`src/rtl/conv_pkg.sv`:
```
// ============================================================================
// conv_pkg : shared sizing helpers and saturation bounds for the accumulator
// Rev 1.0
// ============================================================================
`default_nettype none

package conv_pkg;

   function automatic int clog2(input int n);
      int r;
      r = 0;
      for (int i = 0; i < 31; i++) begin
         if ((1 << i) < n) r = i + 1;
      end
      return r;
   endfunction

   function automatic int max_int(input int a, input int b);
      return (a > b) ? a : b;
   endfunction

   // Wide enough for the full channel sum plus bias without overflow.
   function automatic int acc_w(input int in_w, input int num_ch, input int out_w);
      return max_int(in_w + clog2(num_ch), out_w) + 1;
   endfunction

   function automatic longint sat_max(input int out_w);
      return (longint'(1) <<< (out_w - 1)) - 1;
   endfunction

   function automatic longint sat_min(input int out_w);
      return -(longint'(1) <<< (out_w - 1));
   endfunction

   // Operand count at tree level lvl (level 0 is the raw channels).
   function automatic int tree_n(input int num_ch, input int lvl);
      int n;
      n = num_ch;
      for (int i = 0; i < lvl; i++) n = (n + 1) / 2;
      return n;
   endfunction

   // Operand offset of level lvl inside the flattened all-levels tree bus.
   function automatic int tree_off(input int num_ch, input int lvl);
      int s;
      s = 0;
      for (int i = 0; i < lvl; i++) s = s + tree_n(num_ch, i);
      return s;
   endfunction

endpackage

`default_nettype wire

```
`src/rtl/conv_channel_accumulator_if.sv`:
```
// ============================================================================
// conv_channel_accumulator_if : input beat / output stream bundle
// Rev 1.0
// ============================================================================
`default_nettype none

interface conv_channel_accumulator_if #(
   parameter int NUM_CH    = 3,
   parameter int IN_WIDTH  = 20,
   parameter int OUT_WIDTH = 22
);
   logic                          clear;
   logic                          in_valid;
   logic                          in_ready;
   logic [NUM_CH*IN_WIDTH-1:0]    in_data;
   logic [OUT_WIDTH-1:0]          bias;
   logic                          relu_en;
   logic                          out_valid;
   logic                          out_ready;
   logic [OUT_WIDTH-1:0]          out_data;
   logic                          out_last;
   logic                          sat_flag;

   modport master (
      output clear, in_valid, in_data, bias, relu_en, out_ready,
      input  in_ready, out_valid, out_data, out_last, sat_flag
   );

   modport slave (
      input  clear, in_valid, in_data, bias, relu_en, out_ready,
      output in_ready, out_valid, out_data, out_last, sat_flag
   );
endinterface

`default_nettype wire

```
`src/rtl/conv_adder_tree_stage.sv`:
```
// ============================================================================
// conv_adder_tree_stage : one registered pairwise-add level with sideband
// Rev 1.0
// ============================================================================
`default_nettype none

module conv_adder_tree_stage #(
   parameter  int N_IN   = 3,
   parameter  int W      = 23,
   parameter  int SIDE_W = 23,
   localparam int N_OUT  = (N_IN + 1) / 2
)(
   input  logic                 clk,
   input  logic                 rst,
   input  logic                 clear,
   input  logic                 en,
   input  logic                 in_valid,
   input  logic [N_IN*W-1:0]    in_data,
   input  logic [SIDE_W-1:0]    in_side,
   output logic                 out_valid,
   output logic [N_OUT*W-1:0]   out_data,
   output logic [SIDE_W-1:0]    out_side
);
   logic [N_OUT*W-1:0] w_sum;
   logic               r_valid;
   logic [N_OUT*W-1:0] r_data;
   logic [SIDE_W-1:0]  r_side;

   for (genvar j = 0; j < N_OUT; j++) begin : g_pair
      if (2*j + 1 < N_IN) begin : g_add
         assign w_sum[j*W +: W] = in_data[2*j*W +: W] + in_data[(2*j+1)*W +: W];
      end else begin : g_pass
         // Odd leftover operand rides through so every level has equal latency.
         assign w_sum[j*W +: W] = in_data[2*j*W +: W];
      end
   end

   always_ff @(posedge clk or posedge rst) begin
      if (rst) begin
         r_valid <= 1'b0;
         r_data  <= '0;
         r_side  <= '0;
      end else if (clear) begin
         r_valid <= 1'b0;
      end else if (en) begin
         r_valid <= in_valid;
         r_data  <= w_sum;
         r_side  <= in_side;
      end
   end

   assign out_valid = r_valid;
   assign out_data  = r_data;
   assign out_side  = r_side;
endmodule

`default_nettype wire

```
`src/rtl/conv_channel_accumulator.sv`:
```
// ============================================================================
// conv_channel_accumulator : cross-channel adder tree + bias/ReLU/saturate
// Rev 1.0
// ============================================================================
`default_nettype none

module conv_channel_accumulator
   import conv_pkg::*;
#(
   parameter int NUM_CH      = 3,
   parameter int IN_WIDTH    = 20,
   parameter int OUT_WIDTH   = 22,
   parameter int NUM_WINDOWS = 4096
)(
   input  logic                         clk,
   input  logic                         rst,
   conv_channel_accumulator_if.slave    bus
);
   localparam int c_acc_w  = acc_w(IN_WIDTH, NUM_CH, OUT_WIDTH);
   localparam int c_t      = clog2(NUM_CH);
   localparam int c_side_w = OUT_WIDTH + 1;
   localparam int c_tree_w = tree_off(NUM_CH, c_t + 1) * c_acc_w;
   localparam int c_cnt_w  = (NUM_WINDOWS > 1) ? clog2(NUM_WINDOWS) : 1;

   localparam logic signed [c_acc_w-1:0] c_sat_max = c_acc_w'(sat_max(OUT_WIDTH));
   localparam logic signed [c_acc_w-1:0] c_sat_min = c_acc_w'(sat_min(OUT_WIDTH));
   localparam logic [c_cnt_w-1:0]        c_win_last = c_cnt_w'(NUM_WINDOWS - 1);

   logic                      w_adv;
   logic [c_tree_w-1:0]       w_tree;
   logic                      w_lvl_valid [0:c_t];
   logic [c_side_w-1:0]       w_lvl_side  [0:c_t];

   logic signed [c_acc_w-1:0] w_sum;
   logic signed [c_acc_w-1:0] w_bias_ext;
   logic signed [c_acc_w-1:0] w_total;
   logic signed [c_acc_w-1:0] w_relu;
   logic [OUT_WIDTH-1:0]      w_sat;
   logic                      w_clip;
   logic                      w_relu_en;
   logic [OUT_WIDTH-1:0]      w_bias;

   logic                      r_out_valid;
   logic [OUT_WIDTH-1:0]      r_out_data;
   logic                      r_sat_flag;
   logic [c_cnt_w-1:0]        r_win_cnt;

   // Global stall: the whole pipeline moves only when the output slot frees up.
   assign w_adv = !r_out_valid || bus.out_ready;

   for (genvar k = 0; k < NUM_CH; k++) begin : g_chan
      assign w_tree[k*c_acc_w +: c_acc_w] =
         {{(c_acc_w-IN_WIDTH){bus.in_data[k*IN_WIDTH + IN_WIDTH - 1]}},
          bus.in_data[k*IN_WIDTH +: IN_WIDTH]};
   end

   assign w_lvl_valid[0] = bus.in_valid;
   assign w_lvl_side[0]  = {bus.relu_en, bus.bias};

   for (genvar l = 0; l < c_t; l++) begin : g_level
      localparam int c_n_in    = tree_n(NUM_CH, l);
      localparam int c_n_out   = tree_n(NUM_CH, l + 1);
      localparam int c_off_in  = tree_off(NUM_CH, l) * c_acc_w;
      localparam int c_off_out = tree_off(NUM_CH, l + 1) * c_acc_w;

      conv_adder_tree_stage #(
         .N_IN   (c_n_in),
         .W      (c_acc_w),
         .SIDE_W (c_side_w)
      ) u_stage (
         .clk       (clk),
         .rst       (rst),
         .clear     (bus.clear),
         .en        (w_adv),
         .in_valid  (w_lvl_valid[l]),
         .in_data   (w_tree[c_off_in +: c_n_in*c_acc_w]),
         .in_side   (w_lvl_side[l]),
         .out_valid (w_lvl_valid[l+1]),
         .out_data  (w_tree[c_off_out +: c_n_out*c_acc_w]),
         .out_side  (w_lvl_side[l+1])
      );
   end

   assign w_sum     = w_tree[tree_off(NUM_CH, c_t)*c_acc_w +: c_acc_w];
   assign w_relu_en = w_lvl_side[c_t][OUT_WIDTH];
   assign w_bias    = w_lvl_side[c_t][OUT_WIDTH-1:0];

   always_comb begin
      w_bias_ext = {{(c_acc_w-OUT_WIDTH){w_bias[OUT_WIDTH-1]}}, w_bias};
      w_total    = w_sum + w_bias_ext;
      w_relu     = (w_relu_en && w_total[c_acc_w-1]) ? '0 : w_total;
      w_clip     = 1'b0;
      w_sat      = w_relu[OUT_WIDTH-1:0];
      if (w_relu > c_sat_max) begin
         w_sat  = c_sat_max[OUT_WIDTH-1:0];
         w_clip = 1'b1;
      end else if (w_relu < c_sat_min) begin
         w_sat  = c_sat_min[OUT_WIDTH-1:0];
         w_clip = 1'b1;
      end
   end

   always_ff @(posedge clk or posedge rst) begin
      if (rst) begin
         r_out_valid <= 1'b0;
         r_out_data  <= '0;
         r_sat_flag  <= 1'b0;
         r_win_cnt   <= '0;
      end else if (bus.clear) begin
         r_out_valid <= 1'b0;
         r_sat_flag  <= 1'b0;
         r_win_cnt   <= '0;
      end else begin
         if (w_adv) begin
            r_out_valid <= w_lvl_valid[c_t];
            if (w_lvl_valid[c_t]) begin
               r_out_data <= w_sat;
               if (w_clip) r_sat_flag <= 1'b1;
            end
         end
         if (r_out_valid && bus.out_ready) begin
            r_win_cnt <= (r_win_cnt == c_win_last) ? '0 : r_win_cnt + 1'b1;
         end
      end
   end

   assign bus.in_ready  = w_adv;
   assign bus.out_valid = r_out_valid;
   assign bus.out_data  = r_out_data;
   assign bus.out_last  = r_out_valid && (r_win_cnt == c_win_last);
   assign bus.sat_flag  = r_sat_flag;
endmodule

`default_nettype wire
```
`src/flat_wrapper.sv`:
```
// flat-port wrapper written by rule: the top's interface ports become plain ports
module conv_channel_accumulator_flat import conv_pkg::*;
#(
   parameter int NUM_CH      = 3,
   parameter int IN_WIDTH    = 20,
   parameter int OUT_WIDTH   = 22,
   parameter int NUM_WINDOWS = 4096
)
  (clk, rst, bus_clear, bus_in_valid, bus_in_data, bus_bias, bus_relu_en, bus_out_ready, bus_in_ready, bus_out_valid, bus_out_data, bus_out_last, bus_sat_flag);
  conv_channel_accumulator_if #(.NUM_CH(NUM_CH), .IN_WIDTH(IN_WIDTH), .OUT_WIDTH(OUT_WIDTH)) bus_i ();
  input  logic clk;
  input  logic rst;
  input wire logic [$bits(bus_i.clear)-1:0] bus_clear;
  input wire logic [$bits(bus_i.in_valid)-1:0] bus_in_valid;
  input wire logic [$bits(bus_i.in_data)-1:0] bus_in_data;
  input wire logic [$bits(bus_i.bias)-1:0] bus_bias;
  input wire logic [$bits(bus_i.relu_en)-1:0] bus_relu_en;
  input wire logic [$bits(bus_i.out_ready)-1:0] bus_out_ready;
  output wire logic [$bits(bus_i.in_ready)-1:0] bus_in_ready;
  output wire logic [$bits(bus_i.out_valid)-1:0] bus_out_valid;
  output wire logic [$bits(bus_i.out_data)-1:0] bus_out_data;
  output wire logic [$bits(bus_i.out_last)-1:0] bus_out_last;
  output wire logic [$bits(bus_i.sat_flag)-1:0] bus_sat_flag;
  assign bus_i.clear = bus_clear;
  assign bus_i.in_valid = bus_in_valid;
  assign bus_i.in_data = bus_in_data;
  assign bus_i.bias = bus_bias;
  assign bus_i.relu_en = bus_relu_en;
  assign bus_i.out_ready = bus_out_ready;
  assign bus_in_ready = bus_i.in_ready;
  assign bus_out_valid = bus_i.out_valid;
  assign bus_out_data = bus_i.out_data;
  assign bus_out_last = bus_i.out_last;
  assign bus_sat_flag = bus_i.sat_flag;
  conv_channel_accumulator #(.NUM_CH(NUM_CH), .IN_WIDTH(IN_WIDTH), .OUT_WIDTH(OUT_WIDTH), .NUM_WINDOWS(NUM_WINDOWS)) u_core (.clk(clk), .rst(rst), .bus(bus_i));
endmodule
```
`config.mk`:
```
export PLATFORM = asap7
export DESIGN_NAME = conv_channel_accumulator_flat
export DESIGN_NICKNAME = d
export VERILOG_FILES = /design/src/rtl/conv_pkg.sv /design/src/rtl/conv_channel_accumulator_if.sv /design/src/rtl/conv_adder_tree_stage.sv /design/src/rtl/conv_channel_accumulator.sv /design/src/flat_wrapper.sv
export SDC_FILE = /design/constraint.sdc
export NUM_CORES = 1
export LEC_CHECK = 0
export BUFFER_PORTS_ARGS = -buffer_cell BUFx2_ASAP7_75t_R
export CELL_PAD_IN_SITES_DETAIL_PLACEMENT = 0
export CELL_PAD_IN_SITES_GLOBAL_PLACEMENT = 2
export CORE_MARGIN = 3
export CORE_UTILIZATION = 37
export CORNER = WC
export DETAILED_ROUTE_END_ITERATION = 10
export GPL_TIMING_DRIVEN = 1
export PLACE_DENSITY = 0.8
export SLEW_MARGIN = 20
export SYNTH_ARGS = -nofsm -noshare
export SYNTH_HDL_FRONTEND = slang
export SYNTH_SLANG_ARGS = --single-unit
```
`constraint.sdc`:
```
# times in ps, capacitances in fF
create_clock -name clk -period 760 [get_ports clk]
set_clock_uncertainty 10 [all_clocks]
set_input_delay 114 -clock clk [delete_from_list [all_inputs] [get_ports clk]]
set_output_delay 114 -clock clk [all_outputs]
set_load 2 [all_outputs]
```
`asap7_excerpts/config.mk`:
```
# From asap7/config.mk (excerpt)
# A value set with ?= is a default, which the design's own settings replace.
export DONT_USE_CELLS          = *x1p*_ASAP7* *xp*_ASAP7*
export DONT_USE_CELLS          += SDF* ICG*
export MIN_ROUTING_LAYER       ?= M2
export MIN_CLK_ROUTING_LAYER   ?= M4
export MAX_ROUTING_LAYER       ?= M7
```
`asap7_excerpts/tech.lef`:
```
# From asap7/lef/asap7_tech_1x_201209.lef (excerpt)
LAYER M2
  TYPE ROUTING ;
  DIRECTION HORIZONTAL ;
  WIDTH 0.018 ;
  PITCH 0.045 0.036 ;
END M2
LAYER M3
  TYPE ROUTING ;
  DIRECTION VERTICAL ;
  PITCH 0.036 ;
  WIDTH 0.018 ;
END M3
LAYER M4
  TYPE ROUTING ;
  DIRECTION HORIZONTAL ;
  PITCH 0.048 ;
  WIDTH 0.024 ;
END M4
LAYER M5
  TYPE ROUTING ;
  DIRECTION VERTICAL ;
  PITCH 0.048 ;
  WIDTH 0.024 ;
END M5
LAYER M6
  TYPE ROUTING ;
  DIRECTION HORIZONTAL ;
  PITCH 0.064 ;
  WIDTH 0.032 ;
END M6
LAYER M7
  TYPE ROUTING ;
  DIRECTION VERTICAL ;
  PITCH 0.064 ;
  WIDTH 0.032 ;
  TYPE ROUTING ;
  DIRECTION VERTICAL ;
END M7
# From asap7/lef/asap7sc7p5t_28_R_1x_220121a.lef (excerpt)
SITE asap7sc7p5t
  CLASS CORE ;
  SIZE 0.054 BY 0.270 ;
END asap7sc7p5t
```
`asap7_excerpts/setRC.tcl`:
```
# From asap7/setRC.tcl (excerpt)
# kohm/um and fF/um, for estimates until the routed wires are extracted.
set_layer_rc -layer M2 -resistance 4.62311E-02 -capacitance 1.84542E-01
set_layer_rc -layer M3 -resistance 3.63251E-02 -capacitance 1.53955E-01
set_layer_rc -layer M4 -resistance 2.03083E-02 -capacitance 1.89434E-01
set_layer_rc -layer M5 -resistance 1.93005E-02 -capacitance 1.71593E-01
set_layer_rc -layer M6 -resistance 1.18619E-02 -capacitance 1.76146E-01
set_layer_rc -layer M7 -resistance 1.25311E-02 -capacitance 1.47030E-01
set_wire_rc -signal -resistance 3.23151E-02 -capacitance 1.73323E-01
set_wire_rc -clock -resistance 5.13971E-02 -capacitance 1.44549E-01
```
`asap7_excerpts/cells.lib`:
```
/* An excerpt, not the whole library; the values are those that the flow read. Cells: for some kinds
   of gate, the type with the most total area after synthesis of the first run. Some cells of the
   worst setup path after layout of the first run are included. Some of that path's arcs have their
   delay table, with only the index points near the path's slews and loads. Of an arc's conditions,
   only those that set its delay on the path are kept. All files have the units and conditions of
   the first. Other cells, attributes and tables are omitted. */
/* asap7/lib/NLDM/asap7sc7p5t_AO_RVT_SS_nldm_211120.lib.gz */
library (asap7sc7p5t_AO_RVT_SS_nldm_211120) {
  delay_model : table_lookup;
  capacitive_load_unit (1,ff);
  leakage_power_unit : "1pW";
  time_unit : "1ps";
  voltage_unit : "1V";
  nom_temperature : 100;
  nom_voltage : 0.63;
  operating_conditions (PVT_0P63V_100C) {
    process : 1;
    temperature : 100;
    voltage : 0.63;
  }
  lu_table_template (delay_template_7x7_x1) {
    variable_1 : input_net_transition;
    variable_2 : total_output_net_capacitance;
  }
  cell (AO21x1_ASAP7_75t_R) {
    area : 0.08748;
    pin (Y) {
      direction : output;
      function : "(A1 * A2) + (B)";
      max_capacitance : 46.08;
      timing () {
        related_pin : "B";
        timing_sense : positive_unate;
        timing_type : combinational;
        when : "(!A1 * A2)";
        cell_fall (delay_template_7x7_x1) {
          index_1 ("80, 160");
          index_2 ("0.72, 1.44");
          values ( \
            "46.4002, 51.3717", \
            "56.1711, 61.4026" \
          );
        }
      }
    }
    pin (A1) {
      direction : input;
      capacitance : 0.514506;
      rise_capacitance : 0.514506;
      fall_capacitance : 0.50706;
    }
    pin (A2) {
      direction : input;
      capacitance : 0.528252;
      rise_capacitance : 0.528014;
      fall_capacitance : 0.528252;
    }
    pin (B) {
      direction : input;
      capacitance : 0.529141;
      rise_capacitance : 0.525341;
      fall_capacitance : 0.529141;
    }
  }
}
/* asap7/lib/NLDM/asap7sc7p5t_OA_RVT_SS_nldm_211120.lib.gz */
library (asap7sc7p5t_OA_RVT_SS_nldm_211120) {
  lu_table_template (delay_template_7x7_x1) {
    variable_1 : input_net_transition;
    variable_2 : total_output_net_capacitance;
  }
  cell (OA21x2_ASAP7_75t_R) {
    area : 0.10206;
    leakage_power () {
      value : 2495.68;
    }
    pin (Y) {
      direction : output;
      function : "(A1 * B) + (A2 * B)";
      max_capacitance : 92.16;
      timing () {
        related_pin : "A1";
        timing_sense : positive_unate;
        timing_type : combinational;
        cell_fall (delay_template_7x7_x1) {
          index_1 ("10, 20");
          index_2 ("2.88, 5.76");
          values ( \
            "42.8843, 51.5694", \
            "45.1951, 53.8744" \
          );
        }
      }
    }
    pin (A1) {
      direction : input;
      capacitance : 0.513005;
      rise_capacitance : 0.508331;
      fall_capacitance : 0.513005;
    }
    pin (A2) {
      direction : input;
      capacitance : 0.542924;
      rise_capacitance : 0.542924;
      fall_capacitance : 0.542145;
    }
    pin (B) {
      direction : input;
      capacitance : 0.531608;
      rise_capacitance : 0.531608;
      fall_capacitance : 0.525547;
    }
  }
}
/* asap7/lib/NLDM/asap7sc7p5t_SEQ_RVT_SS_nldm_220123.lib */
library (asap7sc7p5t_SEQ_RVT_SS_nldm_220123) {
  lu_table_template (delay_template_7x7) {
    variable_1 : input_net_transition;
    variable_2 : total_output_net_capacitance;
  }
  cell (DFFASRHQNx1_ASAP7_75t_R) {
    area : 0.37908;
    leakage_power () {
      value : 4004.39;
    }
    pin (QN) {
      direction : output;
      function : "IQN";
      max_capacitance : 46.08;
      timing () {
        related_pin : "CLK";
        timing_sense : non_unate;
        timing_type : rising_edge;
        cell_fall (delay_template_7x7) {
          index_1 ("20, 40");
          index_2 ("2.88, 5.76");
          values ( \
            "109.433, 129.978", \
            "116.347, 136.878" \
          );
        }
      }
    }
    pin (CLK) {
      direction : input;
      capacitance : 0.433982;
      rise_capacitance : 0.433982;
      fall_capacitance : 0.433396;
    }
    pin (D) {
      direction : input;
      capacitance : 0.527811;
      rise_capacitance : 0.527811;
      fall_capacitance : 0.521693;
    }
    pin (RESETN) {
      direction : input;
      capacitance : 0.704025;
      rise_capacitance : 0.704025;
      fall_capacitance : 0.701066;
    }
    pin (SETN) {
      direction : input;
      capacitance : 1.02641;
      rise_capacitance : 1.02641;
      fall_capacitance : 1.0259;
    }
    ff (IQN,IQNN) {
      clear : "!SETN";
      clocked_on : "CLK";
      next_state : "!D";
      preset : "!RESETN";
    }
  }
}
/* asap7/lib/NLDM/asap7sc7p5t_SIMPLE_RVT_SS_nldm_211120.lib.gz */
library (asap7sc7p5t_SIMPLE_RVT_SS_nldm_211120) {
  lu_table_template (delay_template_7x7_x1) {
    variable_1 : input_net_transition;
    variable_2 : total_output_net_capacitance;
  }
  cell (MAJx2_ASAP7_75t_R) {
    area : 0.13122;
    pin (Y) {
      direction : output;
      function : "(A * B) + (A * C) + (B * C)";
      max_capacitance : 92.16;
      timing () {
        related_pin : "C";
        timing_sense : positive_unate;
        timing_type : combinational;
        when : "(!A * B)";
        cell_fall (delay_template_7x7_x1) {
          index_1 ("20, 40, 80, 160");
          index_2 ("1.44, 2.88");
          values ( \
            "45.5792, 51.0205", \
            "50.9122, 56.3438", \
            "59.708, 65.3224", \
            "71.9974, 77.8851" \
          );
        }
      }
    }
    pin (A) {
      direction : input;
      capacitance : 0.55588;
      rise_capacitance : 0.555594;
      fall_capacitance : 0.55588;
    }
    pin (B) {
      direction : input;
      capacitance : 1.04623;
      rise_capacitance : 1.03783;
      fall_capacitance : 1.04623;
    }
    pin (C) {
      direction : input;
      capacitance : 0.882621;
      rise_capacitance : 0.882621;
      fall_capacitance : 0.880914;
    }
  }
  cell (NOR2x1_ASAP7_75t_R) {
    area : 0.08748;
    pin (Y) {
      direction : output;
      function : "(!A * !B)";
      max_capacitance : 46.08;
      timing () {
        related_pin : "B";
        timing_sense : negative_unate;
        timing_type : combinational;
        cell_rise (delay_template_7x7_x1) {
          index_1 ("40, 80");
          index_2 ("1.44, 2.88");
          values ( \
            "26.8619, 36.9603", \
            "33.7926, 47.462" \
          );
        }
      }
    }
    pin (A) {
      direction : input;
      capacitance : 0.940205;
      rise_capacitance : 0.913092;
      fall_capacitance : 0.940205;
    }
    pin (B) {
      direction : input;
      capacitance : 0.955654;
      rise_capacitance : 0.955654;
      fall_capacitance : 0.953931;
    }
  }
  cell (OR3x1_ASAP7_75t_R) {
    area : 0.08748;
    pin (Y) {
      direction : output;
      function : "(A) + (B) + (C)";
      max_capacitance : 46.08;
      timing () {
        related_pin : "A";
        timing_sense : positive_unate;
        timing_type : combinational;
        cell_fall (delay_template_7x7_x1) {
          index_1 ("20, 40, 80");
          index_2 ("1.44, 2.88, 5.76");
          values ( \
            "48.7517, 57.772, 73.2835", \
            "54.2611, 63.2867, 78.7947", \
            "64.1409, 73.3708, 89.0467" \
          );
        }
      }
    }
    pin (A) {
      direction : input;
      capacitance : 0.549179;
      rise_capacitance : 0.549179;
      fall_capacitance : 0.548439;
    }
    pin (B) {
      direction : input;
      capacitance : 0.510903;
      rise_capacitance : 0.504309;
      fall_capacitance : 0.510903;
    }
    pin (C) {
      direction : input;
      capacitance : 0.511424;
      rise_capacitance : 0.50249;
      fall_capacitance : 0.511424;
    }
  }
  cell (XOR2x2_ASAP7_75t_R) {
    area : 0.16038;
    leakage_power () {
      value : 3291.53;
    }
    pin (Y) {
      direction : output;
      function : "(A * !B) + (!A * B)";
      max_capacitance : 92.16;
    }
    pin (A) {
      direction : input;
      capacitance : 0.847255;
      rise_capacitance : 0.783507;
      fall_capacitance : 0.847255;
    }
    pin (B) {
      direction : input;
      capacitance : 0.901156;
      rise_capacitance : 0.901156;
      fall_capacitance : 0.893152;
    }
  }
}
```
Word-level counts from Yosys, hierarchy flattened
Cells that the tools add are included.
Word-level totals
  bits in read-only memories: 0
  memory bits (writable): 0
  output and inout bits: 26
  latch bits: 0
  flip-flop bits (word level): 150
  memories kept: 0
Cells by class
  multipliers: 0
  reduce and logical (&&, ||, !) cells: 12
  bitwise operators: 1
  magnitude comparators: 2
  div/mod/pow operators: 0
  $add $sub $neg: 4
  multiplexer cells: 18
  shift operators: 0
  equality and inequality tests: 1
Operators by type and width (count)
  $mux W22: 2
  $mux W12: 3
  $add A23 B22 Y23: 1
  $add A23 B23 Y23: 1
  $gt A23 B22 Y1 const B: 1
  $lt A23 B22 Y1 const B: 1
  $mux W23: 1
  $add A20 B20 Y21: 1
  $add A12 B1 Y12 const B: 1
  $eq A12 B12 Y1 const B: 1
  $mux W1: 12
  $reduce_bool A2 Y1: 4
  $reduce_and A3 Y1: 2
  $logic_and A1 B1 Y1: 3
  $reduce_and A2 Y1: 1
  $logic_not A1 Y1: 1
  $logic_or A1 B1 Y1: 1
  $not A1 Y1: 1

Logic depth before layout (Yosys ltp)
Gate-level depths: netlist of the first run.
  word-level depth: 10
  gate-level depth with buffers: 12
  gate-level depth less buffers: 12

By module
From an unflattened synthesis of the first run, not the netlist that was laid out.
Unflattened totals
  cell total of the unflattened synthesis: 1288
  area total of the unflattened synthesis: 170.936 um^2
By module, submodules not included
  conv_adder_tree_stage (u_core.g_level[0].u_stage): area each 69.474 um^2, cells an instance 519, instances 1, seq. area each 26.536 um^2
  conv_adder_tree_stage (u_core.g_level[1].u_stage): area each 54.121 um^2, cells an instance 417, instances 1, seq. area each 17.817 um^2
  conv_channel_accumulator: area each 47.341 um^2, cells an instance 352, instances 1, seq. area each 13.647 um^2

Worst setup path after synthesis of the first run
No wires, ideal clock.
  kind: flip-flop to flip-flop
  from: register u_core.g_level[1].u_stage.r_side[0]
  to: register u_core.r_out_data[0], in the netlist u_core.bus.out_data[0]
  clock period less this slack: 659.9 ps
  arrival time: 615.8 ps
  slack: 100.1 ps
  stages on the path, launching flop included: 13
  cells stage by stage: DFFASRHQNx1 -> NOR2x1 -> FAx1 -> MAJx2 -> OA221x2 -> OR3x1 -> OA21x2 -> OA21x2 -> OA21x2 -> OA31x2 -> BUFx3 -> OAI21x1 -> OA21x2
Between the ends
  longest elaborated chain between the ends: 6
  elaborated cells on any way between the ends: 7
  classes of those cells: add/sub (1); order compare (2); mux (3); reduce/logical (1)
Ends and longest elaborated chain
  start: declaration: line conv_adder_tree_stage.sv:27  | logic [SIDE_W-1:0] r_side;
  start signal: assignment: line conv_adder_tree_stage.sv:48  | r_side <= in_side;
  $add A23 B22 Y23 (*): line conv_channel_accumulator.sv:90  | w_total = w_sum + w_bias_ext;
  $logic_and A1 B1 Y1: line conv_channel_accumulator.sv:91  | w_relu = (w_relu_en && w_total[c_acc_w-1]) ? '0 : w_total;
  $mux W23 (*): line conv_channel_accumulator.sv:91
  $lt A23 B22 Y1: line conv_channel_accumulator.sv:97  | end else if (w_relu < c_sat_min) begin
  $mux W22: line conv_channel_accumulator.sv:97
  $mux W22 (*): line conv_channel_accumulator.sv:94  | if (w_relu > c_sat_max) begin
  end signal: assignment: line conv_channel_accumulator.sv:117  | r_out_data <= w_sat;
  end: declaration: line conv_channel_accumulator.sv:44  | logic [OUT_WIDTH-1:0] r_out_data;
Mark *: on every way between the ends. The rest lies on a longest branch, timed or not.
A chain may end at the register's enable or synchronous reset.

Final worst setup path of the first run
  from: register u_core.g_level[1].u_stage.r_data[0]
  to: register u_core.r_out_data[17], in the netlist u_core.bus.out_data[17]
Between the ends
  longest elaborated chain between the ends: 6
  elaborated cells on any way between the ends: 7
  classes of those cells: add/sub (1); order compare (2); mux (3); reduce/logical (1)
Ends and longest elaborated chain
  start: declaration: line conv_adder_tree_stage.sv:26  | logic [N_OUT*W-1:0] r_data;
  start signal: assignment: line conv_adder_tree_stage.sv:47  | r_data <= w_sum;
  $add A23 B22 Y23 (*): line conv_channel_accumulator.sv:90
  $logic_and A1 B1 Y1: line conv_channel_accumulator.sv:91
  $mux W23 (*): line conv_channel_accumulator.sv:91
  $lt A23 B22 Y1: line conv_channel_accumulator.sv:97
  $mux W22: line conv_channel_accumulator.sv:97
  $mux W22 (*): line conv_channel_accumulator.sv:94
Marked as above.

Cells and area after synthesis of the first run, for the excerpt's cell types
Cells by type
  DFFASRHQNx1: count 147, total area 55.725 um^2
  OA21x2: count 134, total area 13.676 um^2
  XOR2x2: count 68, total area 10.906 um^2
  MAJx2: count 52, total area 6.823 um^2
  AO21x1: count 35, total area 3.062 um^2
  OR3x1: count 25, total area 2.187 um^2
  NOR2x1: count 20, total area 1.750 um^2
  types not in the excerpt (30): count 527, total area 53.640 um^2
  all cells: count 1008, total area 147.768 um^2

Slew, load and delay along the final worst setup path of the first run
Loads are pin plus wire capacitance. Wire resistance can move a delay away from a plain table lookup.
Launch
  kind: flip-flop to flip-flop
  clock arrival at the launching flip-flop: 125.4 ps
Arcs
  DFFASRHQNx1: arc CLK->QN, transitions rise->fall, input wire delay 0.0 ps, input transition 22.9 ps, fanout 4, output load 3.57 fF, cell delay 115.3 ps
  NOR2x1: arc B->Y, transitions fall->rise, input wire delay 0.2 ps, input transition 67.9 ps, fanout 1, output load 1.51 fF, cell delay 32.3 ps
  FAx1: arc CI->CON, transitions rise->fall, input wire delay 0.1 ps, input transition 42.0 ps, fanout 2, output load 1.86 fF, cell delay 42.5 ps
  MAJx2: arc C->Y, transitions fall->fall, input wire delay 0.2 ps, input transition 56.7 ps, fanout 2, output load 1.63 fF, cell delay 55.2 ps
  OA221x2: arc B2->Y, transitions fall->fall, input wire delay 0.2 ps, input transition 21.9 ps, fanout 2, output load 1.73 fF, cell delay 54.2 ps
  OR3x1: arc A->Y, transitions fall->fall, input wire delay 0.1 ps, input transition 23.7 ps, fanout 2, output load 1.54 fF, cell delay 50.3 ps
  OA21x2: arc A2->Y, transitions fall->fall, input wire delay 0.2 ps, input transition 27.3 ps, fanout 3, output load 2.20 fF, cell delay 45.3 ps
  OA21x2: arc A2->Y, transitions fall->fall, input wire delay 0.2 ps, input transition 21.9 ps, fanout 2, output load 1.57 fF, cell delay 41.3 ps
  OA21x2: arc A1->Y, transitions fall->fall, input wire delay 0.1 ps, input transition 18.4 ps, fanout 5, output load 4.18 fF, cell delay 48.5 ps
  OA31x2: arc B1->Y, transitions fall->fall, input wire delay 0.5 ps, input transition 32.4 ps, fanout 21, output load 22.68 fF, cell delay 107.9 ps
  AO21x1: arc B->Y, transitions fall->fall, input wire delay 1.6 ps, input transition 132.0 ps, fanout 1, output load 1.16 fF, cell delay 55.9 ps
  AOI22x1: arc B2->Y, transitions fall->rise, input wire delay 0.1 ps, input transition 22.5 ps, fanout 1, output load 0.59 fF, cell delay 21.1 ps
End of the path
  arrival time: 798.7 ps
  data required time: 835.8 ps
  slack: 37.1 ps

==> results of run 1 <==
==> registers in the layout, summed over array words and instances (netlist names) <==
| signal | flops |
|---|---|
| u_core.bus.out_data | 22 |
| u_core.bus.out_valid | 1 |
| u_core.bus.sat_flag | 1 |
| u_core.g_level.u_stage.out_data | 63 |
| u_core.g_level.u_stage.out_side | 46 |
| u_core.g_level.u_stage.out_valid | 2 |
| u_core.r_win_cnt | 12 |
==> worst max-delay path: stages (launching register included) <==
cell	delay, ps
DFFASRHQNx1_ASAP7_75t_R	115
NOR2x1_ASAP7_75t_R	32
FAx1_ASAP7_75t_R	43
MAJx2_ASAP7_75t_R	55
OA221x2_ASAP7_75t_R	54
OR3x1_ASAP7_75t_R	50
OA21x2_ASAP7_75t_R	45
OA21x2_ASAP7_75t_R	41
OA21x2_ASAP7_75t_R	49
OA31x2_ASAP7_75t_R	108
AO21x1_ASAP7_75t_R	56
AOI22x1_ASAP7_75t_R	21
==> power groups by stage <==
stage | clock network, W | registers (W) | logic [W]
4_1_cts | 0.000170 | 0.000265 | 0.000430
2_1_floorplan | 0 | 0.000261 | 0.000377
3_3_place_gp | 0 | 0.000269 | 0.000428
3_5_place_dp | 0 | 0.000269 | 0.000429
6_report | 0.000168 | 0.000265 | 0.000426
5_1_grt | 0.000176 | 0.000269 | 0.000449
==> Yosys cell counts (all sizes together), types with 3 or more instances <==
cell type	instances
AOI22	3
NOR2	20
XOR2	68
NAND2	110
DFFASRHQN	147
AO211	5
OA211	13
OA22	8
AND4	5
OA31	5
AO221	5
OR2	38
INV	54
OA21	134
AO21	35
XNOR2	50
FA	4
OR4	8
OAI21	28
AOI211	4
BUF	46
MAJ	52
AO32	5
OA221	3
AND2	40
AOI21	33
OR3	25
AND3	49
NAND3	3
==> worst max path at each step <==
stage	from	endpoint	cells past startpoint
after global routing	u_core.g_level[1].u_stage.out_data[0]	u_core.bus.out_data[17]	11
after detailed placement	u_core.g_level[1].u_stage.out_data[0]	u_core.bus.out_data[17]	11
after floorplan	u_core.g_level[1].u_stage.out_side[0]	u_core.bus.out_data[0]	12
final	u_core.g_level[1].u_stage.out_data[0]	u_core.bus.out_data[17]	11
after CTS	u_core.g_level[1].u_stage.out_data[0]	u_core.bus.out_data[17]	11
after global placement	u_core.g_level[1].u_stage.out_data[0]	u_core.bus.out_data[19]	11
==> layer usage <==
metal,routed length [um],GRT usage,part of all wire
M7,0,0,0
M4,307,0.0286,0.10
M2,1310,0.125,0.43
M5,78,0.0144,0.026
M3,1340,0.0947,0.44
M6,0,0,0
==> cells in the final DEF (no fill, tap or decap), types with 13 or more instances in the layout <==
master,netlist,final
NAND2x1_ASAP7_75t_R,110,110
OR3x1_ASAP7_75t_R,25,25
OA211x2_ASAP7_75t_R,13,13
AO21x1_ASAP7_75t_R,35,35
NOR2x1_ASAP7_75t_R,20,20
MAJx2_ASAP7_75t_R,52,52
DFFASRHQNx1_ASAP7_75t_R,147,147
XOR2x2_ASAP7_75t_R,68,68
OR2x2_ASAP7_75t_R,38,38
OAI21x1_ASAP7_75t_R,28,28
INVx1_ASAP7_75t_R,54,51
AOI21x1_ASAP7_75t_R,33,33
XNOR2x2_ASAP7_75t_R,42,42
AND3x1_ASAP7_75t_R,49,49
BUFx10_ASAP7_75t_R,0,18
AND2x2_ASAP7_75t_R,40,40
BUFx2_ASAP7_75t_R,41,125
TIEHIx1_ASAP7_75t_R,1,147
OA21x2_ASAP7_75t_R,134,134
==> final cells by class <==
class | instances | share of cell area
Tap cell | 146 | 0.0250
Clock buffer | 22 | 0.0246
Clock inverter | 10 | 0.00513
Timing Repair Buffer | 133 | 0.0609
Inverter | 54 | 0.0145
Sequential cell | 147 | 0.327
Multi-Input combinational cell | 760 | 0.505
Tie cell | 147 | 0.0377
==> logic make-up (layout without fill, tap and decap cells) <==
logic type / count (synthesis) / in the layout / share of synthesized area
flip-flops: 147 / 147 / 0.377
other: 1 / 147 / 0.000296
buffers and inverters: 100 / 219 / 0.0400
AO/OA/AOI/OAI: 284 / 284 / 0.219
adder cells (fa/ha/maj): 56 / 56 / 0.0517
XOR/XNOR: 118 / 118 / 0.129
AND/OR/NAND/NOR: 302 / 302 / 0.183
==> per-stage QoR <==
stage	total power (W)	area (um^2)
4_1_cts	0.000865	170
6_report	0.000858	170
2_1_floorplan	0.000638	154
3_5_place_dp	0.000698	165
3_3_place_gp	0.000697	165
5_1_grt	0.000895	170
==> implementation parameters, run 1 <==
Parameter                              Value

Status
  Result of the run ... finished, final reports clean

Power
  Design internal power ... around 0.00055 W
  Worst VDD drop ... ~0.0016 V
  Net switching fraction of the power ... 0.355
  Leakage ... between 1500 and 2000 nW
  Sw power ... 0.000305 W
  Combinational Power Share ... 0.496
  Proportion of power drawn by the clock network ... 0.195
  Relative contribution of sequential cells to total power ... 0.309
  Power density cells ... 5040 nW/um^2

Worst hold path
  Classification of the worst-slack hold path ... in2reg
  Hold Path Cell Cnt ... 2
  Hold endpoint ... u_core.g_level[0].u_stage.out_data[30]
  Worst Min Path Start ... bus_in_data[47]

Critical path
  Data required time of the worst path ... 836 ps
  Critical register-to-register path endpoint ... u_core.bus.out_data[17]
  Worst reg2reg startpoint ... u_core.g_level[1].u_stage.out_data[0]
  Critical path capture point type ... flop
  Maximum fanout along the worst path ... 21
  Critical setup path kind ... reg2reg
  R2r worst-path depth ... 11
  Worst R2R Setup Slack ... approximately 37 ps
  Launching element type of the critical path ... flop
  Signal arrival time at the worst endpoint ... 799 ps

Layout
  Final core area utilization ... 0.434
  Non-filler cells, final ... 1,419
  Sequential cell area ... 55.7 um^2
  Synth-to-layout area growth ... 15.3%
  Total area of multi-input combinational cells ... 86.1 um^2
  NumNets Final ... 1,352
  Fill cell count ... 2,029
  Number of diodes ... 0
  Share of cells above drive strength 1 ... 0.453

Routing
  Routed length per instance ... approximately 2.1 um
  Residual DRC ... 0
  Via count of the routed design ... 9,736
  Number of design-rule violations left by the first detailed-router iteration ... 245
  Total wire length after detailed routing ... 3030 um
  ANT nets after route ... 0
  Avg Vias per Cell ... 6.86
  Number of detailed-route iterations in the first pass ... 4

Yosys
  Yosys warning total ... 1
  #FFs+latches synth ... 147
  Main flop type after synthesis ... DFFASRHQNx1_ASAP7_75t_R
  Library cells used by synthesis ... 37
  Sequential share of the synthesized area ... 0.377
  Fraction of registers with async set/reset ... 1.00
  Synthesized area ... 148 um^2
  Average cell area after synthesis ... 0.147 um^2
  Synth top area cells ... DFFASRHQNx1_ASAP7_75t_R (38%), OA21x2_ASAP7_75t_R (9.3%), XOR2x2_ASAP7_75t_R (7.4%)
  Leading area contributor after synthesis ... DFFASRHQNx1_ASAP7_75t_R
  Syn Inst Count ... 1,008
  Top-area cell type share of the netlist area ... 0.377

Timing
  RSZ-0062 raised after global routing ... no
  Slew at the pin closest to its max-slew limit ... 210 ps
  F_max ... 1380 MHz
  Setup TNS after final layout ... 0 ps
  Final Slew Violations ... 0
  Relative slew slack ... 0.344
  Final Setup Violations ... 0
  Hold Violations, Final ... 0
  Final setup slack of the worst path ... about 37 ps
  Min Clock Period, post-route ... 723 ps
  Post-Route Hold Slack ... 9.47 ps
  Fin crit share ... 0.951

CTS
  Count of cells resized by post-cts repair ... 0
  Number of buffers on the longest clock path ... 2
  Clock buffer count from CTS ... 17
  Clock-pin slew on the worst setup and hold paths ... 26 ps
  Clock Sink Count ... 147
  Insertion delay to the later sink of the worst-skew pair ... 128 ps
  Post-CTS Setup Inserts ... 0
  Clock root buffer ... BUFx4_ASAP7_75t_R
  Hold-fix buffer count after cts ... 0
  Total number of H-tree levels ... 4
  CTS tree ... built

Floorplan
  Boundary Pins ... about 110
  Die height ... 26.0 um
  Effective utilization at floorplan ... 0.376
  Area of the placeable core ... 393 um^2
  Die ar. ... 675 um^2
  Die X-Extent ... 26.0 um
  Total number of placement rows ... 73

GRT
  GRT Overall Usage ... 0.0535
  Number of global-route vias before repair ... around 8.7k
  Maximum number of pins on one net before global-route repair ... 84
  Total gr overflow ... 0
  Global-route wire length before repair ... 4670 um

Placed design
  Number of placed instances, taps included ... around 1.4k
  Place WS ... between 30 and 40 ps
  Post-detailed-placement half-perimeter wirelength ... 2380 um
  Quantity of I/O buffers inserted on ports ... 113
  Global placer's final weighted congestion ... 0.535

Job
  Number of max-capacitance violations reported ... 0
(Power assumes the default switching activity.)
==> inputs of run 2 (changes only) <==
Settings changed: RECOVER_POWER set to 100.
==> run 2 against run 1 <==
Net effect:
- the flow now finishes with violations (slew limit)
- global-route usage did not move
- maximum frequency about the same
- design area decreased by 0.46%
- non-clock buffer count unchanged
- flip-flop and latch count unchanged
- via count fell by 0.17%
- hold slack better by 0.22 ps
- core utilization is 0.20 points lower
- first-iteration DRC count increased by 3.3%
- sequential power about the same
- largest cell class unchanged
- highest routed layer unchanged
==> implementation parameters, run 2 (synthesized netlist as in run 1, its figures left out) <==
Parameter                              Value

Timing
  Min Clock Period, post-route ... 723 ps (+0.0539 ps)
  Hold Violations, Final ... 0 (unchanged)
  Final Setup Violations ... 0 (unchanged)
  F_max ... 1380 MHz (about the same)
  Setup TNS after final layout ... 0 ps (unchanged)
  RSZ-0062 raised after global routing ... no
  Relative slew slack ... -0.722 (-1.07)
  Slew at the pin closest to its max-slew limit ... 551 ps (+341 ps)
  Fin crit share ... 0.951 (about the same)
  Final Slew Violations ... 90 (+90)

Critical path
  Cell repeated most along the worst path ... OA21x2_ASAP7_75t_R
  Data required time of the worst path ... 836 ps (about the same)
  Cell with the largest stage delay on the worst path ... DFFASRHQNx1_ASAP7_75t_R
  Buffers plus inverters on the worst setup path ... 0 (unchanged)
  Crit. Startpoint ... u_core.g_level[1].u_stage.out_data[0]
  Maximum fanout along the worst path ... 21 (unchanged)
  Launching element type of the critical path ... flop
  Worst R2R Setup Slack ... 37 ps (about the same)
  Signal arrival time at the worst endpoint ... 799 ps (about the same)
  Worst reg2reg startpoint ... u_core.g_level[1].u_stage.out_data[0]
  Critical setup path kind ... reg2reg
  Longest individual stage delay on the worst path ... 115 ps (about the same)
  Critical register-to-register path endpoint ... u_core.bus.out_data[17]
  Kind of cell adding the most delay to the critical path ... compound AO/OA/AOI/OAI gates
  R2r worst-path depth ... 11 (unchanged)
  CP cell instances ... NOR2x1, FAx1, MAJx2, OA221x2, OR3x1, OA21x2, OA21x2, OA21x2, OA31x2, AO21x1, AOI22x1
  Critical path capture point type ... flop

Placed design
  Quantity of I/O buffers inserted on ports ... 113 (unchanged)
  Global placer's final weighted congestion ... 0.535 (unchanged)
  Post-detailed-placement half-perimeter wirelength ... 2380 um (unchanged)

Floorplan
  Die height ... 26.0 um (unchanged)
  Die ar. ... 675 um^2 (unchanged)
  Area of the placeable core ... 393 um^2 (unchanged)
  Effective utilization at floorplan ... 0.376 (unchanged)
  Boundary Pins ... 114 (unchanged)
  Die X-Extent ... 26.0 um (unchanged)
  Total number of placement rows ... 73 (unchanged)

GRT
  Global-route wire length before repair ... 4670 um (unchanged)
  Number of global-route vias before repair ... 8,733 (unchanged)
  Maximum number of pins on one net before global-route repair ... 84 (unchanged)
  GRT Overall Usage ... 0.0535 (unchanged)
  Total gr overflow ... 0 (unchanged)

Layout
  Synth-to-layout area growth ... 14.8%
  Sequential cell area ... 55.7 um^2 (unchanged)
  Most frequent cells in the layout ... DFFASRHQNx1_ASAP7_75t_R (147), TIEHIx1_ASAP7_75t_R (147), OA21x2_ASAP7_75t_R (134), BUFx2_ASAP7_75t_R (134), NAND2x1_ASAP7_75t_R (110)
  Share of cells above drive strength 1 ... 0.451 (-0.00236)
  Final core area utilization ... 0.432 (-0.00200)
  Fill cell count ... 2,048 (+0.94%)
  Number of flip-flops under the largest register name ... 63 (unchanged)
  NumNets Final ... 1,352 (unchanged)
  Total area of multi-input combinational cells ... 86.1 um^2 (unchanged)
  Number of diodes ... 0 (unchanged)

Power
  Leakage ... 1530 nW (-1.3%)
  Worst VDD drop ... 0.00159 V (about the same)
  Power density cells ... 5050 nW/um^2 (+0.38%)

Job
  Number of max-capacitance violations reported ... 0 (unchanged)

Status
  Violations in the final reports ... slew limit
  Result of the run ... complete, but fails checks

CTS
  Number of buffers on the longest clock path ... 2 (unchanged)
  Total number of H-tree levels ... 4 (unchanged)
  CTS tree ... built
  Clock-pin slew on the worst setup and hold paths ... 26 ps (about the same)
  Count of cells resized by post-cts repair ... 0 (unchanged)
  Clock buffer count from CTS ... 17 (unchanged)
  Clock root buffer ... BUFx4_ASAP7_75t_R
  Insertion delay to the later sink of the worst-skew pair ... 127 ps (about the same)
  Clock Sink Count ... 147 (unchanged)

Worst hold path
  Hold Path Cell Cnt ... 2 (unchanged)
  Hold endpoint ... u_core.g_level[0].u_stage.out_data[30]
  Classification of the worst-slack hold path ... in2reg
  Worst Min Path Start ... bus_in_data[47]

Routing
  Number of design-rule violations left by the first detailed-router iteration ... 253 (+3.3%)
  M4 wire len ... 307 um (unchanged)
  Wire length on M2 ... 1300 um (-0.61%)
  Max Used Layer ... M5
  Total wire length after detailed routing ... 3030 um (-0.23%)
  Via count of the routed design ... 9,719 (-0.17%)
  ANT nets after route ... 0 (unchanged)
  Routed M3 length ... 1340 um (about the same)
  Number of detailed-route iterations in the first pass ... 4 (unchanged)
  Avg Vias per Cell ... 6.85 (-0.17%)
  Residual DRC ... 0 (unchanged)
  Routed length per instance ... 2.13 um (-0.23%)
## run 2: where the power goes
part           switching [W]  internal, W  total (W)
clock              0.0000733    0.0000942   0.000168
combinational       0.000184     0.000240   0.000425
sequential         0.0000472     0.000217   0.000265
## run 2: worst max-delay path by stage
stage                              end  depth (start not counted)
6_report       u_core.bus.out_data[17]                         11
5_1_grt        u_core.bus.out_data[17]                         11
4_1_cts        u_core.bus.out_data[17]                         11
3_5_place_dp   u_core.bus.out_data[17]                         11
3_3_place_gp   u_core.bus.out_data[19]                         11
2_1_floorplan   u_core.bus.out_data[0]                         12
## run 2: repair_timing
action	CTS	global route
hold endpoints to repair	0	18
hold buffers	0	5
setup buffers	0	0
## run 2: layout make-up
cell class | count | share of cell area
clock buffer | 22 | 0.0248
clock inverter | 10 | 0.00516
inverter | 54 | 0.0139
multi-input combinational | 760 | 0.508
sequential | 147 | 0.328
tap | 146 | 0.0251
tie | 147 | 0.0379
timing repair buffer | 133 | 0.0572
## run 2: stage by stage
step           hold WS (ps)  total power (W)  worst slack [ps]  area (um^2)  cells
4_1_cts                1.03         0.000865              29.9          170   1413
5_1_grt               0.168         0.000895              17.2          170   1419
3_5_place_dp           75.6         0.000698              39.7          165   1381
2_1_floorplan          70.4         0.000638               100          154   1154
6_report               9.69         0.000857              37.1          170   1419
3_3_place_gp           74.4         0.000697              46.9          165   1381
## run 2: worst register-to-register path, stage delays in order, from the launching register on
cell and delay, ps:
DFFASRHQNx1_ASAP7_75t_R 115, NOR2x1_ASAP7_75t_R 32, FAx1_ASAP7_75t_R 43, MAJx2_ASAP7_75t_R 55, OA221x2_ASAP7_75t_R 54, OR3x1_ASAP7_75t_R 51
OA21x2_ASAP7_75t_R 46, OA21x2_ASAP7_75t_R 41, OA21x2_ASAP7_75t_R 49, OA31x2_ASAP7_75t_R 108, AO21x1_ASAP7_75t_R 57, AOI22x1_ASAP7_75t_R 21
## run 2: metal layers
metal	GRT usage	vias to the layer above
M1	-	3791
M2	0.125	5524
M3	0.0947	336
M4	0.0286	68
M5	0.0144	0
M6	0	0
M7	0	-
==> inputs of run 3 (changes only) <==
Settings changed: REMOVE_ABC_BUFFERS set to 1.
==> run 3 against run 2 <==
Net effect:
- the run still ends with slew limit unresolved
- routed wire length fell by 0.63%
- highest routed layer unchanged
- hold slack better by 1.4 ps
- maximum frequency down 0.48%
- first-iteration DRC count down 21%
- critical path type unchanged
- critical endpoint unchanged
- sequential power barely moved
- register-to-register slack worse by 3 ps
- clock power about the same
==> implementation parameters, run 3 (synthesized netlist as in run 1, its figures left out) <==
Parameter                              Value

GRT
  Global-route wire length before repair ... 4710 um (+0.71%)
  Number of global-route vias before repair ... 8,966 (+2.7%)
  Total gr overflow ... 0 (unchanged)
  GRT Overall Usage ... 0.0540 (+0.000550)
  Maximum number of pins on one net before global-route repair ... 53 (-37%)

Timing
  Min Clock Period, post-route ... 726 ps (+3.50 ps)
  Relative slew slack ... -0.776 (-0.0540)
  Post-Route Hold Slack ... 11.1 ps (+1.41 ps)
  Final Setup Violations ... 0 (unchanged)
  Slew at the pin closest to its max-slew limit ... 568 ps (+17.3 ps)
  RSZ-0062 raised after global routing ... no
  F_max ... 1380 MHz (-0.48%)
  Final setup slack of the worst path ... 33.6 ps (-3.50 ps)
  Hold Violations, Final ... 0 (unchanged)
  Fin crit share ... 0.956 (+0.00460)
  Final Slew Violations ... 191 (+110%)

Routing
  Routed length per instance ... 2.08 um (-2.6%)
  Number of detailed-route iterations in the first pass ... 4 (unchanged)
  ANT nets after route ... 0 (unchanged)
  Number of design-rule violations left by the first detailed-router iteration ... 200 (-21%)
  Avg Vias per Cell ... 6.69 (-2.3%)
  Residual DRC ... 0 (unchanged)
  Total wire length after detailed routing ... 3010 um (-0.63%)
  Via count of the routed design ... 9,692 (-0.28%)

Power
  Worst VDD drop ... 0.00169 V (+6.2%)
  Power density cells ... 5020 nW/um^2 (-0.76%)
  Leakage ... 1560 nW (+2.1%)

Layout
  Final design instance area without fill ... 172 um^2 (+1.4%)
  Share of cells above drive strength 1 ... 0.464 (+0.0130)
  Number of flip-flops under the largest register name ... 63 (unchanged)
  Synth-to-layout area growth ... 16.4%
  NumNets Final ... 1,382 (+2.2%)
  Most common cell after layout, fill and taps aside ... BUFx2_ASAP7_75t_R
  Most frequent cells in the layout ... BUFx2_ASAP7_75t_R (165), DFFASRHQNx1_ASAP7_75t_R (147), TIEHIx1_ASAP7_75t_R (147)
  Non-filler cells, final ... 1,448 (+2.0%)
  Number of diodes ... 0 (unchanged)

CTS
  CTS tree ... built
  Total number of H-tree levels ... 4 (unchanged)
  Clock Sink Count ... 147 (unchanged)
  Insertion delay to the later sink of the worst-skew pair ... 128 ps (about the same)
  Clock root buffer ... BUFx4_ASAP7_75t_R
  Clock buffer count from CTS ... 17 (unchanged)
  Number of buffers on the longest clock path ... 2 (unchanged)
  Post-CTS Setup Inserts ... 0 (unchanged)
  Clock-pin slew on the worst setup and hold paths ... 22 ps (-3 ps)

Floorplan
  Area of the placeable core ... 393 um^2 (unchanged)
  Die ar. ... 675 um^2 (unchanged)
  Die X-Extent ... 26.0 um (unchanged)
  Total number of placement rows ... 73 (unchanged)
  Effective utilization at floorplan ... 0.376 (unchanged)
  Boundary Pins ... 114 (unchanged)
  Die height ... 26.0 um (unchanged)

Placed design
  Quantity of I/O buffers inserted on ports ... 113 (unchanged)
  Place WS ... 36.0 ps (-3.69 ps)
  Post-detailed-placement half-perimeter wirelength ... 2340 um (-1.7%)
  Global placer's final weighted congestion ... 0.527 (-1.5%)
  Number of placed instances, taps included ... 1,380 (-0.072%)
  Placed instance area ... 164 um^2 (about the same)

Critical path
  Data required time of the worst path ... 838 ps (+3 ps)
  Critical setup path kind ... reg2reg
  Signal arrival time at the worst endpoint ... 805 ps (+6 ps)
  Launching element type of the critical path ... flop
  Maximum fanout along the worst path ... 21 (unchanged)
  Critical path capture point type ... flop

Job
  Number of max-capacitance violations reported ... 0 (unchanged)

Status
  Result of the run ... complete, but fails checks
  Violations in the final reports ... slew limit

Worst hold path
  Classification of the worst-slack hold path ... in2reg
==> run 3: area by class of cell <==
class / instances / area (um^2)
clock buffer: 25 / 4.71
clock inverter: 6 / 0.467
fill: 2098 / 221
inverter: 54 / 2.38
multi-input combinational: 760 / 86.1
sequential: 147 / 55.7
tap: 146 / 4.26
tie: 147 / 6.43
timing repair buffer: 163 / 11.9
==> run 3: power breakdown <==
group          leakage [nW]  switching [W]  internal (W)  total, W
Combinational          1080       0.000184      0.000241  0.000426
Sequential              375      0.0000477      0.000217  0.000265
Clock                   103      0.0000688      0.000102  0.000171
==> run 3: final timing paths <==
check,from,endpoint,slack (ps),depth (start not counted)
min in group asynchronous,rst,u_core.r_win_cnt[1],155,3
hold / removal,bus_bias[3],u_core.g_level[0].u_stage.out_side[3],11,2
setup / recovery,u_core.g_level[1].u_stage.out_side[0],u_core.bus.out_data[17],34,11
setup reg to reg,u_core.g_level[1].u_stage.out_side[0],u_core.bus.out_data[17],34,11
hold reg to reg,u_core.bus.out_data[17],u_core.bus.out_data[17],75,1
max in group asynchronous,rst,u_core.g_level[0].u_stage.out_data[23],230,4
==> run 3: timing repair <==
action                    CTS  global route
resized for setup           0             0
hold buffers                0            37
hold endpoints to repair    0            37
==> run 3: stage by stage <==
| stage | util | power, W | setup TNS (ps) |
|---|---|---|---|
| finish | 0.438 | 0.000862 | 0 |
| floorplan | - | 0.000638 | -70343 |
| CTS | 0.432 | 0.000870 | 0 |
| detailed placement | 0.419 | 0.000697 | 0 |
| global route | 0.438 | 0.000902 | 0 |
| global placement | 0.419 | 0.000696 | 0 |
==> run 3: layer usage <==
| metal | vias up | wire length [um] | global-route usage |
|---|---|---|---|
| M1 | 3845 | - | - |
| M2 | 5434 | 1260 | 0.123 |
| M5 | 0 | 153 | 0.0224 |
| M6 | 0 | 0 | 0 |
| M4 | 102 | 276 | 0.0259 |
| M3 | 311 | 1310 | 0.0950 |
| M7 | - | 0 | 0 |
==> run 3: critical path: stages (launching register included) <==
cell	delay, ps
DFFASRHQNx1_ASAP7_75t_R	118
NOR2x1_ASAP7_75t_R	33
FAx1_ASAP7_75t_R	41
MAJx2_ASAP7_75t_R	55
OA221x2_ASAP7_75t_R	54
OR3x1_ASAP7_75t_R	48
OA21x2_ASAP7_75t_R	46
OA21x2_ASAP7_75t_R	43
OA21x2_ASAP7_75t_R	49
OA31x2_ASAP7_75t_R	108
AO21x1_ASAP7_75t_R	56
AOI22x1_ASAP7_75t_R	21
